<file path="src/rtl/sysid_check_ctrl.sv">
// sysid_check_ctrl: boot-time check of the system-ID slave (ID word at address 0,
//   build timestamp at address 1) against build-time expected values.
// Latency: 2 + 2*READ_LATENCY cycles from accepted start to done with a zero-wait
//   slave, plus one cycle per waitrequest stall.
// Backpressure: avm_address/avm_read are held while avm_waitrequest=1; a read
//   stalled for TIMEOUT_CYCLES consecutive cycles aborts the sequence with timeout=1.
//
// Ports:
//   clock, reset               system clock, asynchronous active-high reset
//   start                      single-cycle request (ignored while busy)
//   busy, done                 sequence in progress / sequence complete (level)
//   id_match, ts_match         captured words equal EXPECTED_ID / EXPECTED_TS
//   timeout                    sequence aborted on a stalled read
//   id_value, ts_value         captured ID and timestamp words
//   avm_address, avm_read      Avalon-MM read master towards the system-ID slave
//   avm_waitrequest, avm_readdata
//
// Build option: SYSID_CHECK_RETRY_EN -- when defined, a completed sequence whose
//   words do not both match is re-run from the ID read, up to 3 retries; the final
//   attempt is reported. Timeouts are never retried. Port list is identical.

module sysid_check_ctrl #(
    parameter logic [31:0] EXPECTED_ID    = 32'd0,
    parameter logic [31:0] EXPECTED_TS    = 32'd1417708661,
    parameter int unsigned READ_LATENCY   = 0,
    parameter int unsigned TIMEOUT_CYCLES = 255,
    parameter bit          AUTO_START     = 1'b1
) (
    input  logic        clock,
    input  logic        reset,
    input  logic        start,
    output logic        busy,
    output logic        done,
    output logic        id_match,
    output logic        ts_match,
    output logic        timeout,
    output logic [31:0] id_value,
    output logic [31:0] ts_value,
    output logic        avm_address,
    output logic        avm_read,
    input  logic        avm_waitrequest,
    input  logic [31:0] avm_readdata
);

    // The stall counter is compared against the last tolerated value so the
    // abort happens in the cycle that contains the TIMEOUT_CYCLES-th stall.
    localparam logic [7:0] TO_LAST = 8'(TIMEOUT_CYCLES - 1);
    localparam logic [1:0] LAT     = 2'(READ_LATENCY);

    typedef enum logic [2:0] {
        S_IDLE    = 3'd0,
        S_RD_ID   = 3'd1,
        S_WAIT_ID = 3'd2,
        S_RD_TS   = 3'd3,
        S_WAIT_TS = 3'd4,
        S_DONE    = 3'd5
    } state_t;

    state_t      state_q, state_d;
    logic        first_q, first_d;       // high only in the first cycle after reset release
    logic [7:0]  to_cnt_q, to_cnt_d;     // consecutive waitrequest cycles in the current read
    logic [1:0]  lat_cnt_q, lat_cnt_d;   // cycles elapsed since read acceptance
    logic        done_q, done_d;
    logic        id_match_q, id_match_d;
    logic        ts_match_q, ts_match_d;
    logic        timeout_q, timeout_d;
    logic [31:0] id_value_q, id_value_d;
    logic [31:0] ts_value_q, ts_value_d;
`ifdef SYSID_CHECK_RETRY_EN
    logic [1:0]  retry_cnt_q, retry_cnt_d;
`endif

    logic start_ok;
    logic launch;
    logic abort;
    logic capture_done;
    logic id_ok;
    logic ts_ok;

    // ------------------------------------------------------------------
    // State register
    // ------------------------------------------------------------------
    always_ff @(posedge clock or posedge reset) begin
        if (reset) begin
            state_q     <= S_IDLE;
            first_q     <= 1'b1;
            to_cnt_q    <= 8'd0;
            lat_cnt_q   <= 2'd0;
            done_q      <= 1'b0;
            id_match_q  <= 1'b0;
            ts_match_q  <= 1'b0;
            timeout_q   <= 1'b0;
            id_value_q  <= 32'd0;
            ts_value_q  <= 32'd0;
`ifdef SYSID_CHECK_RETRY_EN
            retry_cnt_q <= 2'd0;
`endif
        end else begin
            state_q     <= state_d;
            first_q     <= first_d;
            to_cnt_q    <= to_cnt_d;
            lat_cnt_q   <= lat_cnt_d;
            done_q      <= done_d;
            id_match_q  <= id_match_d;
            ts_match_q  <= ts_match_d;
            timeout_q   <= timeout_d;
            id_value_q  <= id_value_d;
            ts_value_q  <= ts_value_d;
`ifdef SYSID_CHECK_RETRY_EN
            retry_cnt_q <= retry_cnt_d;
`endif
        end
    end

    // ------------------------------------------------------------------
    // Next-state and result logic
    // ------------------------------------------------------------------
    always_comb begin
        state_d      = state_q;
        first_d      = 1'b0;
        to_cnt_d     = to_cnt_q;
        lat_cnt_d    = lat_cnt_q;
        done_d       = done_q;
        id_match_d   = id_match_q;
        ts_match_d   = ts_match_q;
        timeout_d    = timeout_q;
        id_value_d   = id_value_q;
        ts_value_d   = ts_value_q;
`ifdef SYSID_CHECK_RETRY_EN
        retry_cnt_d  = retry_cnt_q;
`endif
        launch       = 1'b0;
        abort        = 1'b0;
        capture_done = 1'b0;

        // A start that lands on the first edge after reset release is dropped;
        // AUTO_START alone decides whether that edge launches a sequence.
        start_ok = start && !first_q;

        case (state_q)
            S_IDLE: begin
                launch = start_ok || (first_q && AUTO_START);
            end

            S_DONE: begin
                launch = start_ok;
            end

            S_RD_ID: begin
                if (avm_waitrequest) begin
                    if (to_cnt_q == TO_LAST) begin
                        abort = 1'b1;
                    end else begin
                        to_cnt_d = to_cnt_q + 8'd1;
                    end
                end else if (LAT == 2'd0) begin
                    id_value_d = avm_readdata;
                    state_d    = S_RD_TS;
                    to_cnt_d   = 8'd0;
                end else begin
                    state_d   = S_WAIT_ID;
                    lat_cnt_d = 2'd1;
                end
            end

            S_WAIT_ID: begin
                if (lat_cnt_q == LAT) begin
                    id_value_d = avm_readdata;
                    state_d    = S_RD_TS;
                    to_cnt_d   = 8'd0;
                end else begin
                    lat_cnt_d = lat_cnt_q + 2'd1;
                end
            end

            S_RD_TS: begin
                if (avm_waitrequest) begin
                    if (to_cnt_q == TO_LAST) begin
                        abort = 1'b1;
                    end else begin
                        to_cnt_d = to_cnt_q + 8'd1;
                    end
                end else if (LAT == 2'd0) begin
                    ts_value_d   = avm_readdata;
                    capture_done = 1'b1;
                end else begin
                    state_d   = S_WAIT_TS;
                    lat_cnt_d = 2'd1;
                end
            end

            S_WAIT_TS: begin
                if (lat_cnt_q == LAT) begin
                    ts_value_d   = avm_readdata;
                    capture_done = 1'b1;
                end else begin
                    lat_cnt_d = lat_cnt_q + 2'd1;
                end
            end

            default: begin
                state_d = S_IDLE;
            end
        endcase

        // Compare against the words as they will be registered, so a timestamp
        // captured in this very cycle is included.
        id_ok = (id_value_d == EXPECTED_ID);
        ts_ok = (ts_value_d == EXPECTED_TS);

        if (launch) begin
            state_d    = S_RD_ID;
            to_cnt_d   = 8'd0;
            lat_cnt_d  = 2'd0;
            done_d     = 1'b0;
            id_match_d = 1'b0;
            ts_match_d = 1'b0;
            timeout_d  = 1'b0;
            id_value_d = 32'd0;
            ts_value_d = 32'd0;
`ifdef SYSID_CHECK_RETRY_EN
            retry_cnt_d = 2'd0;
`endif
        end

        // Timeout: words not yet captured keep their cleared value of 0.
        if (abort) begin
            state_d    = S_DONE;
            done_d     = 1'b1;
            timeout_d  = 1'b1;
            id_match_d = 1'b0;
            ts_match_d = 1'b0;
        end

        if (capture_done) begin
`ifdef SYSID_CHECK_RETRY_EN
            if (!(id_ok && ts_ok) && (retry_cnt_q != 2'd3)) begin
                retry_cnt_d = retry_cnt_q + 2'd1;
                state_d     = S_RD_ID;
                to_cnt_d    = 8'd0;
                lat_cnt_d   = 2'd0;
                id_value_d  = 32'd0;
                ts_value_d  = 32'd0;
            end else begin
                state_d    = S_DONE;
                done_d     = 1'b1;
                id_match_d = id_ok;
                ts_match_d = ts_ok;
            end
`else
            state_d    = S_DONE;
            done_d     = 1'b1;
            id_match_d = id_ok;
            ts_match_d = ts_ok;
`endif
        end
    end

    // ------------------------------------------------------------------
    // Outputs. The bus strobes decode directly from the state register so an
    // asynchronous reset drops avm_read immediately.
    // ------------------------------------------------------------------
    always_comb begin
        busy        = (state_q != S_IDLE) && (state_q != S_DONE);
        avm_read    = (state_q == S_RD_ID) || (state_q == S_RD_TS);
        avm_address = (state_q == S_RD_TS);
    end

    assign done     = done_q;
    assign id_match = id_match_q;
    assign ts_match = ts_match_q;
    assign timeout  = timeout_q;
    assign id_value = id_value_q;
    assign ts_value = ts_value_q;

endmodule

</file>
<file path="config.mk">
export PLATFORM = asap7
export DESIGN_NAME = sysid_check_ctrl
export DESIGN_NICKNAME = d
export VERILOG_FILES = /design/src/rtl/sysid_check_ctrl.sv
export SDC_FILE = /design/constraint.sdc
export NUM_CORES = 1
export LEC_CHECK = 0
export ABC_AREA = 1
export BUFFER_PORTS_ARGS = -buffer_cell BUFx2_ASAP7_75t_R
export CAP_MARGIN = 20
export CORE_ASPECT_RATIO = 0.8
export CORE_MARGIN = 2
export CORE_UTILIZATION = 30
export CORNER = WC
export CTS_CLUSTER_DIAMETER = 20
export DETAILED_ROUTE_END_ITERATION = 7
export PLACE_DENSITY = 0.58
export SETUP_SLACK_MARGIN = 40.0
export SYNTH_ARGS = -nofsm -noshare
export SYNTH_HDL_FRONTEND = slang
export SYNTH_SLANG_ARGS = --single-unit
</file>
<file path="constraint.sdc">
# times in ps, capacitances in fF
create_clock -name clock -period 1600 [get_ports clock]
set_clock_uncertainty 15 [all_clocks]
set_input_delay 80 -clock clock [delete_from_list [all_inputs] [get_ports clock]]
set_output_delay 80 -clock clock [all_outputs]
set_load 3 [all_outputs]
</file>
==> results of run 1 <==
-- Yosys cell counts (5+ instances only) --
library cell  count  area share (%)
AND3x1           32             2.6
BUFx4f            5            0.53
NOR2x1          122             9.8
INVx1           103             4.1
AND2x2           79             6.3
AOI21x1          32             3.4
AO21x1           31             2.5
BUFx6f            8             1.1
DFFASRHQNx1      82              28
NAND3x1          61             9.0
BUFx3             9            0.72
NAND2x1         160              13
BUFx2            35             2.3
OAI21x1          95              10
OA21x2           10            0.94
-- registers in the layout, indices dropped and copies added (netlist names) --
| name | flops |
|---|---|
| lat_cnt_q | 2 |
| timeout | 1 |
| first_q | 1 |
| id_match | 1 |
| id_value | 32 |
| done | 1 |
| ts_match | 1 |
| state_q | 3 |
| to_cnt_q | 8 |
| ts_value | 32 |
-- power by group through the flow --
stage / sequential [uW] / combinational, uW / clock (uW)
floorplan: 76.7 / 198 / 0
global placement: 81.5 / 233 / 0
detailed placement: 81.7 / 234 / 0
CTS: 80.5 / 235 / 35.4
global route: 81.7 / 245 / 37.0
finish: 80.5 / 233 / 34.8
-- logic make-up after synthesis --
group	Yosys count	share of synthesized area [%]
other	2	0.0801
and+or+nand+nor	473	43.3
xor gates and xnor gates	1	0.147
buffers and inverters	168	9.55
DFF	82	28.5
AOI/OAI and AO/OA	179	18.5
-- metrics by stage --
step                util, %  total power, uW  setup WS (ps)
global route           34.3              364            791
detailed placement     33.8              316            827
CTS                    34.3              351            822
finish                 34.3              348            815
floorplan                 -              275           1004
global placement       33.8              315            836
-- final cells by class --
class	instances	area (um^2)	share of cell area, %
Sequential cell	82	31.1	25.5
Clock buffer	15	2.03	1.66
Tap cell	124	3.62	2.96
Inverter	110	5.16	4.23
Timing Repair Buffer	120	8.92	7.31
Multi-Input combinational cell	653	67.6	55.4
Tie cell	83	3.63	2.98
-- metal layers --
metal  up-vias  track usage (%)  part of all wire [%]
M4          73             2.89                    11
M5           0             1.60                   3.4
M3         494             12.6                    45
M2        4611             16.2                    41
M6           0                0                     0
M1        3068                -                     -
M7           -                0                     0
-- path summary, 6_finish.rpt --
path | endpoint | startpoint | slack, ps
max | id_match | state_q[2] | 815
min | to_cnt_q[7] | reset | 7
min in group clock | id_value[19] | avm_readdata[19] | 49
max in group asynchronous | first_q | reset | 1299
min reg2reg | to_cnt_q[4] | to_cnt_q[4] | 69
max reg2reg | id_match | state_q[2] | 815
==> run summary, run 1 <==
outcome -> finished, final reports clean
Post-Place Cells -> 1172
GRT Util Overall -> 6.81%
cell-internal power -> 167 uW
Routed WL -> 3040 um
worst path cell trace -> NAND3x2, BUFx2, NAND2x2, INVx3, NAND2x1, NAND3x1, NOR2x1, NAND2x1, NOR2x1, NAND2x1, OAI21x1
Reg2Reg Depth -> 11
vias -> 8246
slowest stage delay, CP -> 184 ps
HPWL Detailed -> 2270 um
Final Hold Viols -> 0
CTS tree -> built
# DRC -> 0
I/O Buffers -> 106
top_reg_cell synth -> DFFASRHQNx1
Finished Layout Cells -> 1187
Worst EP arrival -> 862 ps
vias in the first global route -> 7331
Tightest Hold Check Type -> in -> async
diode count -> 0
Area after DPL -> 120 um^2
CP endpoint kind -> flip-flop
synth unique cells -> 36
Syn. warnings -> 1
Synth Cell Area -> 109 um^2
Flop pwr share -> 23.1%
Max Cap Viol -> 0
num ports -> 107
Final Max Tran Viols -> 0
die extent in y -> 21.1 um
hold_buf cts -> 0
largest delay contributor family on the critical path -> simple AND/OR/NAND/NOR gates
Routed wire per std cell -> 2.56 um
largest net degree at the start of global routing -> 55
Synth Register Bits -> 82
setup TNS -> 0 ps
commonest non-fill, non-tap cells in the layout -> NAND2x1, NOR2x1, BUFx2, INVx1, OAI21x1
CTS Buf Count -> 9
post-cts sizing count -> 0
starting density of the core -> 30.7%
most used cell, CP -> NAND2x1
CTS Root Cell -> BUFx4
Switching Fraction -> 51.7%
CP required -> 1678 ps
Comb pwr share -> 66.9%
worst ir drop on vdd -> 0.000817 V
Placer Congestion -> 0.583
PwrDens -> 2850 mW/mm^2
Routed M3 length -> 1350 um
Overflow after GRT -> 0
CP Launch Type -> flip-flop
Max Root-Sink Buffers -> 2
Slowest-stage cell, CP -> DFFASRHQNx1
Core Area -> 355 um^2
crit path buf inv count -> 2
die area -> 533 um^2
Clock Sinks -> 82
Slew HR -> 16.9%
Post-CTS Setup Repair Bufs -> 0
FMAX -> 1270 MHz
Leak -> 1.18 uW
Clock transition at path regs -> 36 ps
Post-Syn Instances -> 905
vias per cell -> 6.95
design area -> 122 um^2
antenna viol nets, final -> 0
Worst-Margin Slew -> 266 ps
Area Growth Syn to Fin -> 11.8%
fin crit share -> 49.0%
worst setup path class -> reg -> reg
endpoints failing setup -> 0
hold_ws -> 7.41 ps
Clock power frac -> 10.0%
Critical Path Fanout Max -> 18
FFs w/ async S/R, synth -> 100%
Die Width -> 25.3 um
1st-iter DRT viols -> 153
nets -> 1095
Rows -> 62
share of post-route cells with drive strength above 1 -> 23.2%
syn avg cell area -> 0.121 um^2
M2 WL -> 1250 um
net load switching power -> 180 uW
Seq/Total Area, Yosys -> 28.5%
Crit. path cell count -> 11
most common cell after layout, fill and taps aside -> NAND2x1
drt first pass iters -> 4
routed length on M4 -> 330 um
RSZ-0062 raised after global routing -> false
Worst-Skew Late Latency -> 98 ps
crit path time final -> 785 ps
H-tree depth -> 3
number of fill cells in the layout -> 1794
first-pass GRT wire length -> 4480 um
No activity file was read; power rests on OpenSTA's default activity.
==> run 2, diff against run 1 <==
Settings changed: PLACE_DENSITY 0.58 to 0.59.
Clock period 1600 ps to 650 ps, I/O delays scaled along.
==> run summary, run 2 (same netlist as run 1, synthesis figures left out) <==
outcome -> finished, final reports clean (unchanged)
endpoints failing setup -> 0 (unchanged)
design area -> 124 um^2 (was 122 um^2)
worst ir drop on vdd -> 0.00240 V (was 0.000817 V)
Clock transition at path regs -> 37 ps (was 36 ps)
largest net degree at the start of global routing -> 49 (was 55)
diode count -> 0 (unchanged)
HPWL Detailed -> 2270 um (about the same)
fin crit share -> 90.8% (was 49.0%)
CP required -> 706 ps (was 1678 ps)
Leak -> 1.22 uW (was 1.18 uW)
Finished Core Util -> 34.8% (was 34.3%)
FMAX -> 1690 MHz (was 1270 MHz)
starting density of the core -> 30.7% (unchanged)
number of fill cells in the layout -> 1770 (was 1794)
share of post-route cells with drive strength above 1 -> 24.7% (was 23.2%)
Rows -> 62 (unchanged)
first-pass GRT wire length -> 4440 um (was 4480 um)
Area after DPL -> 121 um^2 (was 120 um^2)
CTS tree -> built (unchanged)
Routed wire per std cell -> 2.50 um (was 2.56 um)
crit path time final -> 590 ps (was 785 ps)
commonest non-fill, non-tap cells in the layout -> NAND2x1, BUFx2, NOR2x1, INVx1, OAI21x1 (was NAND2x1, NOR2x1, BUFx2, INVx1, OAI21x1)
flop2flop setup slack -> 60 ps (was 815 ps)
Routed WL -> 3020 um (was 3040 um)
Worst-Margin Slew -> 207 ps (was 266 ps)
CTS Root Cell -> BUFx4 (unchanged)
drt first pass iters -> 4 (unchanged)
vias in the first global route -> 7307 (was 7331)
Placer Congestion -> 0.553 (was 0.583)
Area Growth Syn to Fin -> 13.4% (was 11.8%)
Max Cap Viol -> 0 (unchanged)
vias -> 8412 (was 8246)
Clock Sinks -> 82 (unchanged)
nets -> 1116 (was 1095)
Tightest Hold Check Type -> in -> reg (was in -> async)
GRT Util Overall -> 6.76% (was 6.81%)
num ports -> 107 (unchanged)
Final Hold Viols -> 0 (unchanged)
PwrDens -> 6960 mW/mm^2 (was 2850 mW/mm^2)
CP Launch Type -> flip-flop (unchanged)
Worst-Skew Late Latency -> 96 ps (was 98 ps)
Die Width -> 25.3 um (unchanged)
die area -> 533 um^2 (unchanged)
Worst EP arrival -> 646 ps (was 862 ps)
H-tree depth -> 3 (unchanged)
1st-iter DRT viols -> 166 (was 153)
Critical Path Fanout Max -> 14 (was 18)
Slew HR -> 35.3% (was 16.9%)
setup TNS -> 0 ps (unchanged)
I/O Buffers -> 106 (unchanged)
Core Area -> 355 um^2 (unchanged)
Power, Total -> 862 uW (was 348 uW)
Max Root-Sink Buffers -> 2 (unchanged)
RSZ-0062 raised after global routing -> false (unchanged)
Overflow after GRT -> 0 (unchanged)
CTS Buf Count -> 9 (unchanged)
# DRC -> 0 (unchanged)
CP endpoint kind -> flip-flop (unchanged)
most common cell after layout, fill and taps aside -> NAND2x1 (unchanged)
vias per cell -> 6.96 (was 6.95)
worst setup path class -> reg -> reg (unchanged)
die extent in y -> 21.1 um (unchanged)
Final Max Tran Viols -> 0 (unchanged)
antenna viol nets, final -> 0 (unchanged)
run 2: changes by cell type in the layout (fill, tap and decap cells not counted), sizes merged:
cell | before | now
BUF | 135 | 156
run 2: layout make-up:
cell class | count | area [um^2] | area share (%)
clock buffer | 15 | 1.95 | 1.58
multi-input combinational | 653 | 67.6 | 54.6
timing repair buffer | 141 | 10.8 | 8.69
tie | 83 | 3.63 | 2.93
sequential | 82 | 31.1 | 25.1
inverter | 110 | 5.16 | 4.17
tap | 124 | 3.62 | 2.92
run 2: layer usage:
metal,wire (um),part of all wire (%),global-route usage (%)
M6,0,0,0
M3,1360,45,12.6
M2,1240,41,16.4
M5,111,3.7,1.74
M4,307,10,2.24
M7,0,0,0
run 2: stage by stage:
| stage | instances | setup slack (ps) | hold WS (ps) |
|---|---|---|---|
| global placement | 1187 | 63.5 | 71.5 |
| floorplan | 986 | 102 | 64.7 |
| finish | 1208 | 59.7 | 7.55 |
| global route | 1208 | 42.4 | 2.02 |
| detailed placement | 1187 | 54.2 | 70.6 |
| CTS | 1205 | 53.9 | 0.603 |
run 2: path summary, 6_finish.rpt:
path,to,start,depth (start not counted)
setup / recovery,id_match,state_q[0],11
hold / removal,id_value[13],avm_readdata[13],5
setup reg to reg,id_match,state_q[0],11
hold reg to reg,to_cnt_q[4],to_cnt_q[4],1
max in group asynchronous,id_value[6],reset,6
min in group asynchronous,to_cnt_q[2],reset,5
run 2: worst max-delay path, stage by stage (launching register included):
cell and delay (ps):
DFFASRHQNx1 135, BUFx2 68, NAND3x1 30, NAND2x2 73, INVx3 70, NAND2x1 39
NAND3x1 24, NOR2x1 25, NAND2x1 20, NOR2x1 20, NAND2x1 19, OAI21x1 19
run 2: report_power, final:
part | switching, uW | total, uW | internal (uW)
logic | 376 | 587 | 211
clock network | 39.9 | 83.8 | 43.8
registers | 32.4 | 191 | 158
total | 448 | 862 | 413
run 2: what timing repair did:
action | CTS | global route
endpoints found under the hold margin | 47 | 4
gates resized for setup | 0 | 1
hold buffers | 3 | 2
setup endpoints to repair | 0 | 3
setup buffers | 0 | 1
==> run 3, diff against run 2 <==
Settings changed: MAX_ROUTING_LAYER from default to M5.
==> run summary, run 3 (same netlist as run 1, synthesis figures left out) <==
outcome -> finished, final reports clean (unchanged)
RSZ-0062 raised after global routing -> false (unchanged)
setup TNS -> 0 ps (unchanged)
Routed wire per std cell -> 2.47 um (was 2.50 um)
# DRC -> 0 (unchanged)
Final Max Tran Viols -> 0 (unchanged)
Multi-input gate area -> 67.6 um^2 (unchanged)
die area -> 533 um^2 (unchanged)
hold_ws -> 4.39 ps (was 7.55 ps)
H-tree depth -> 3 (unchanged)
commonest non-fill, non-tap cells in the layout -> NAND2x1, BUFx2, NOR2x1, INVx1, OAI21x1 (unchanged)
die extent in y -> 21.1 um (unchanged)
Final Hold Viols -> 0 (unchanged)
Worst EP arrival -> 662 ps (was 646 ps)
Placer Congestion -> 0.605 (was 0.553)
antenna viol nets, final -> 0 (unchanged)
worst setup path class -> reg -> reg (unchanged)
Flop pwr share -> 22.4% (was 22.1%)
drt first pass iters -> 4 (unchanged)
Tightest Hold Check Type -> in -> reg (unchanged)
Critical Path Fanout Max -> 32 (was 14)
register area -> 31.1 um^2 (unchanged)
first-pass GRT wire length -> 4410 um (was 4440 um)
largest net degree at the start of global routing -> 49 (unchanged)
HPWL Detailed -> 2270 um (about the same)
Clock power frac -> 8.3% (was 9.7%)
Worst-Skew Late Latency -> 99 ps (was 96 ps)
routing usage on M3 -> 12.7% (was 12.6%)
endpoints failing setup -> 0 (unchanged)
CTS Root Cell -> BUFx4 (unchanged)
cell-internal power -> 400 uW (was 413 uW)
nets -> 1118 (was 1116)
Switching Fraction -> 52.8% (was 52.0%)
number of fill cells in the layout -> 1828 (was 1770)
FMAX -> 1720 MHz (was 1690 MHz)
Comb pwr share -> 69.3% (was 68.2%)
M2 usage -> 16.1% (was 16.4%)
I/O Buffers -> 106 (unchanged)
CP Launch Type -> flip-flop (unchanged)
CTS Buf Count -> 9 (unchanged)
M4 usage -> 2.32% (was 2.24%)
Clock transition at path regs -> 38 ps (was 37 ps)
crit path time final -> 583 ps (was 590 ps)
GRT Max-Usage Layer -> M2 (unchanged)
1st-iter DRT viols -> 195 (was 166)
vias in the first global route -> 7284 (was 7307)
worst ir drop on vdd -> 0.00241 V (was 0.00240 V)
fin crit share -> 89.6% (was 90.8%)
Max Cap Viol -> 0 (unchanged)
Core Area -> 355 um^2 (unchanged)
GRT Util Overall -> 8.74% (was 6.76%)
CTS tree -> built (unchanged)
flop2flop setup slack -> 67 ps (was 60 ps)
diode count -> 0 (unchanged)
most common cell after layout, fill and taps aside -> NAND2x1 (unchanged)
Rows -> 62 (unchanged)
Area Growth Syn to Fin -> 13.2% (was 13.4%)
CP required -> 729 ps (was 706 ps)
PwrDens -> 6870 mW/mm^2 (was 6960 mW/mm^2)
num ports -> 107 (unchanged)
Clock Sinks -> 82 (unchanged)
share of post-route cells with drive strength above 1 -> 24.9% (was 24.7%)
vias per cell -> 6.81 (was 6.96)
Die Width -> 25.3 um (unchanged)
Slew HR -> 38.4% (was 35.3%)
vias -> 8244 (was 8412)
Max Root-Sink Buffers -> 2 (unchanged)
Worst-Margin Slew -> 197 ps (was 207 ps)
Routed WL -> 2990 um (was 3020 um)
Overflow after GRT -> 0 (unchanged)
net load switching power -> 448 uW (about the same)
Leak -> 1.22 uW (about the same)
CP endpoint kind -> flip-flop (unchanged)
starting density of the core -> 30.7% (unchanged)
-- run 3: per-stage QoR --
stage / std cells / utilization (%) / instance area, um^2 / total power, uW / worst slack [ps]
after floorplan: 986 / - / 113 / 676 / 102
after global placement: 1187 / 34.2 / 121 / 780 / 60.1
after detailed placement: 1187 / 34.2 / 121 / 781 / 52.4
after CTS: 1206 / 34.7 / 123 / 852 / 51.9
after global routing: 1211 / 34.8 / 124 / 887 / 46.5
final: 1211 / 34.8 / 124 / 849 / 67.3
-- run 3: power by group through the flow --
stage / logic (uW) / registers, uW / clock network [uW]
after detailed placement: 587 / 194 / 0
after global placement: 587 / 193 / 0
after floorplan: 487 / 189 / 0
final: 588 / 190 / 70.3
after CTS: 589 / 191 / 71.8
after global routing: 620 / 193 / 74.8
-- run 3: layer usage --
layer / vias to the layer above / routed length [um]
M5: 0 / 103
M3: 457 / 1350
M6: 0 / 0
M2: 4591 / 1220
M1: 3115 / -
M7: - / 0
M4: 81 / 313
-- run 3: repair_timing --
action	CTS	global route
endpoints found under the hold margin	47	4
setup buffers	0	3
hold buffers	3	2
gates resized for setup	0	1
endpoints found under the setup margin	0	3
-- run 3: critical path: stages (launching register included) --
cell	delay (ps)
DFFASRHQNx1	114
BUFx2	69
NAND2x1	44
NOR2x2	21
BUFx8	72
NOR2x2	59
BUFx2	47
NAND2x1	15
NAND3x1	34
NOR3x1	34
NAND3x1	34
OAI21x1	17
-- run 3: worst paths after layout --
check,start,cells past startpoint,endpoint
min in group asynchronous,reset,5,to_cnt_q[2]
worst min-delay path,avm_readdata[19],5,id_value[19]
worst max-delay path,state_q[1],11,ts_match
max in group asynchronous,reset,6,id_value[6]
worst min register to register,to_cnt_q[4],1,to_cnt_q[4]
worst max register to register,state_q[1],11,ts_match
-- run 3: cell type report --
type,instances,share of cell area [%]
Inverter,110,4.18
Clock buffer,14,1.12
Timing Repair Buffer,143,8.91
Clock inverter,2,0.118
Tap cell,124,2.93
Tie cell,83,2.94
Sequential cell,82,25.2
Multi-Input combinational cell,653,54.7
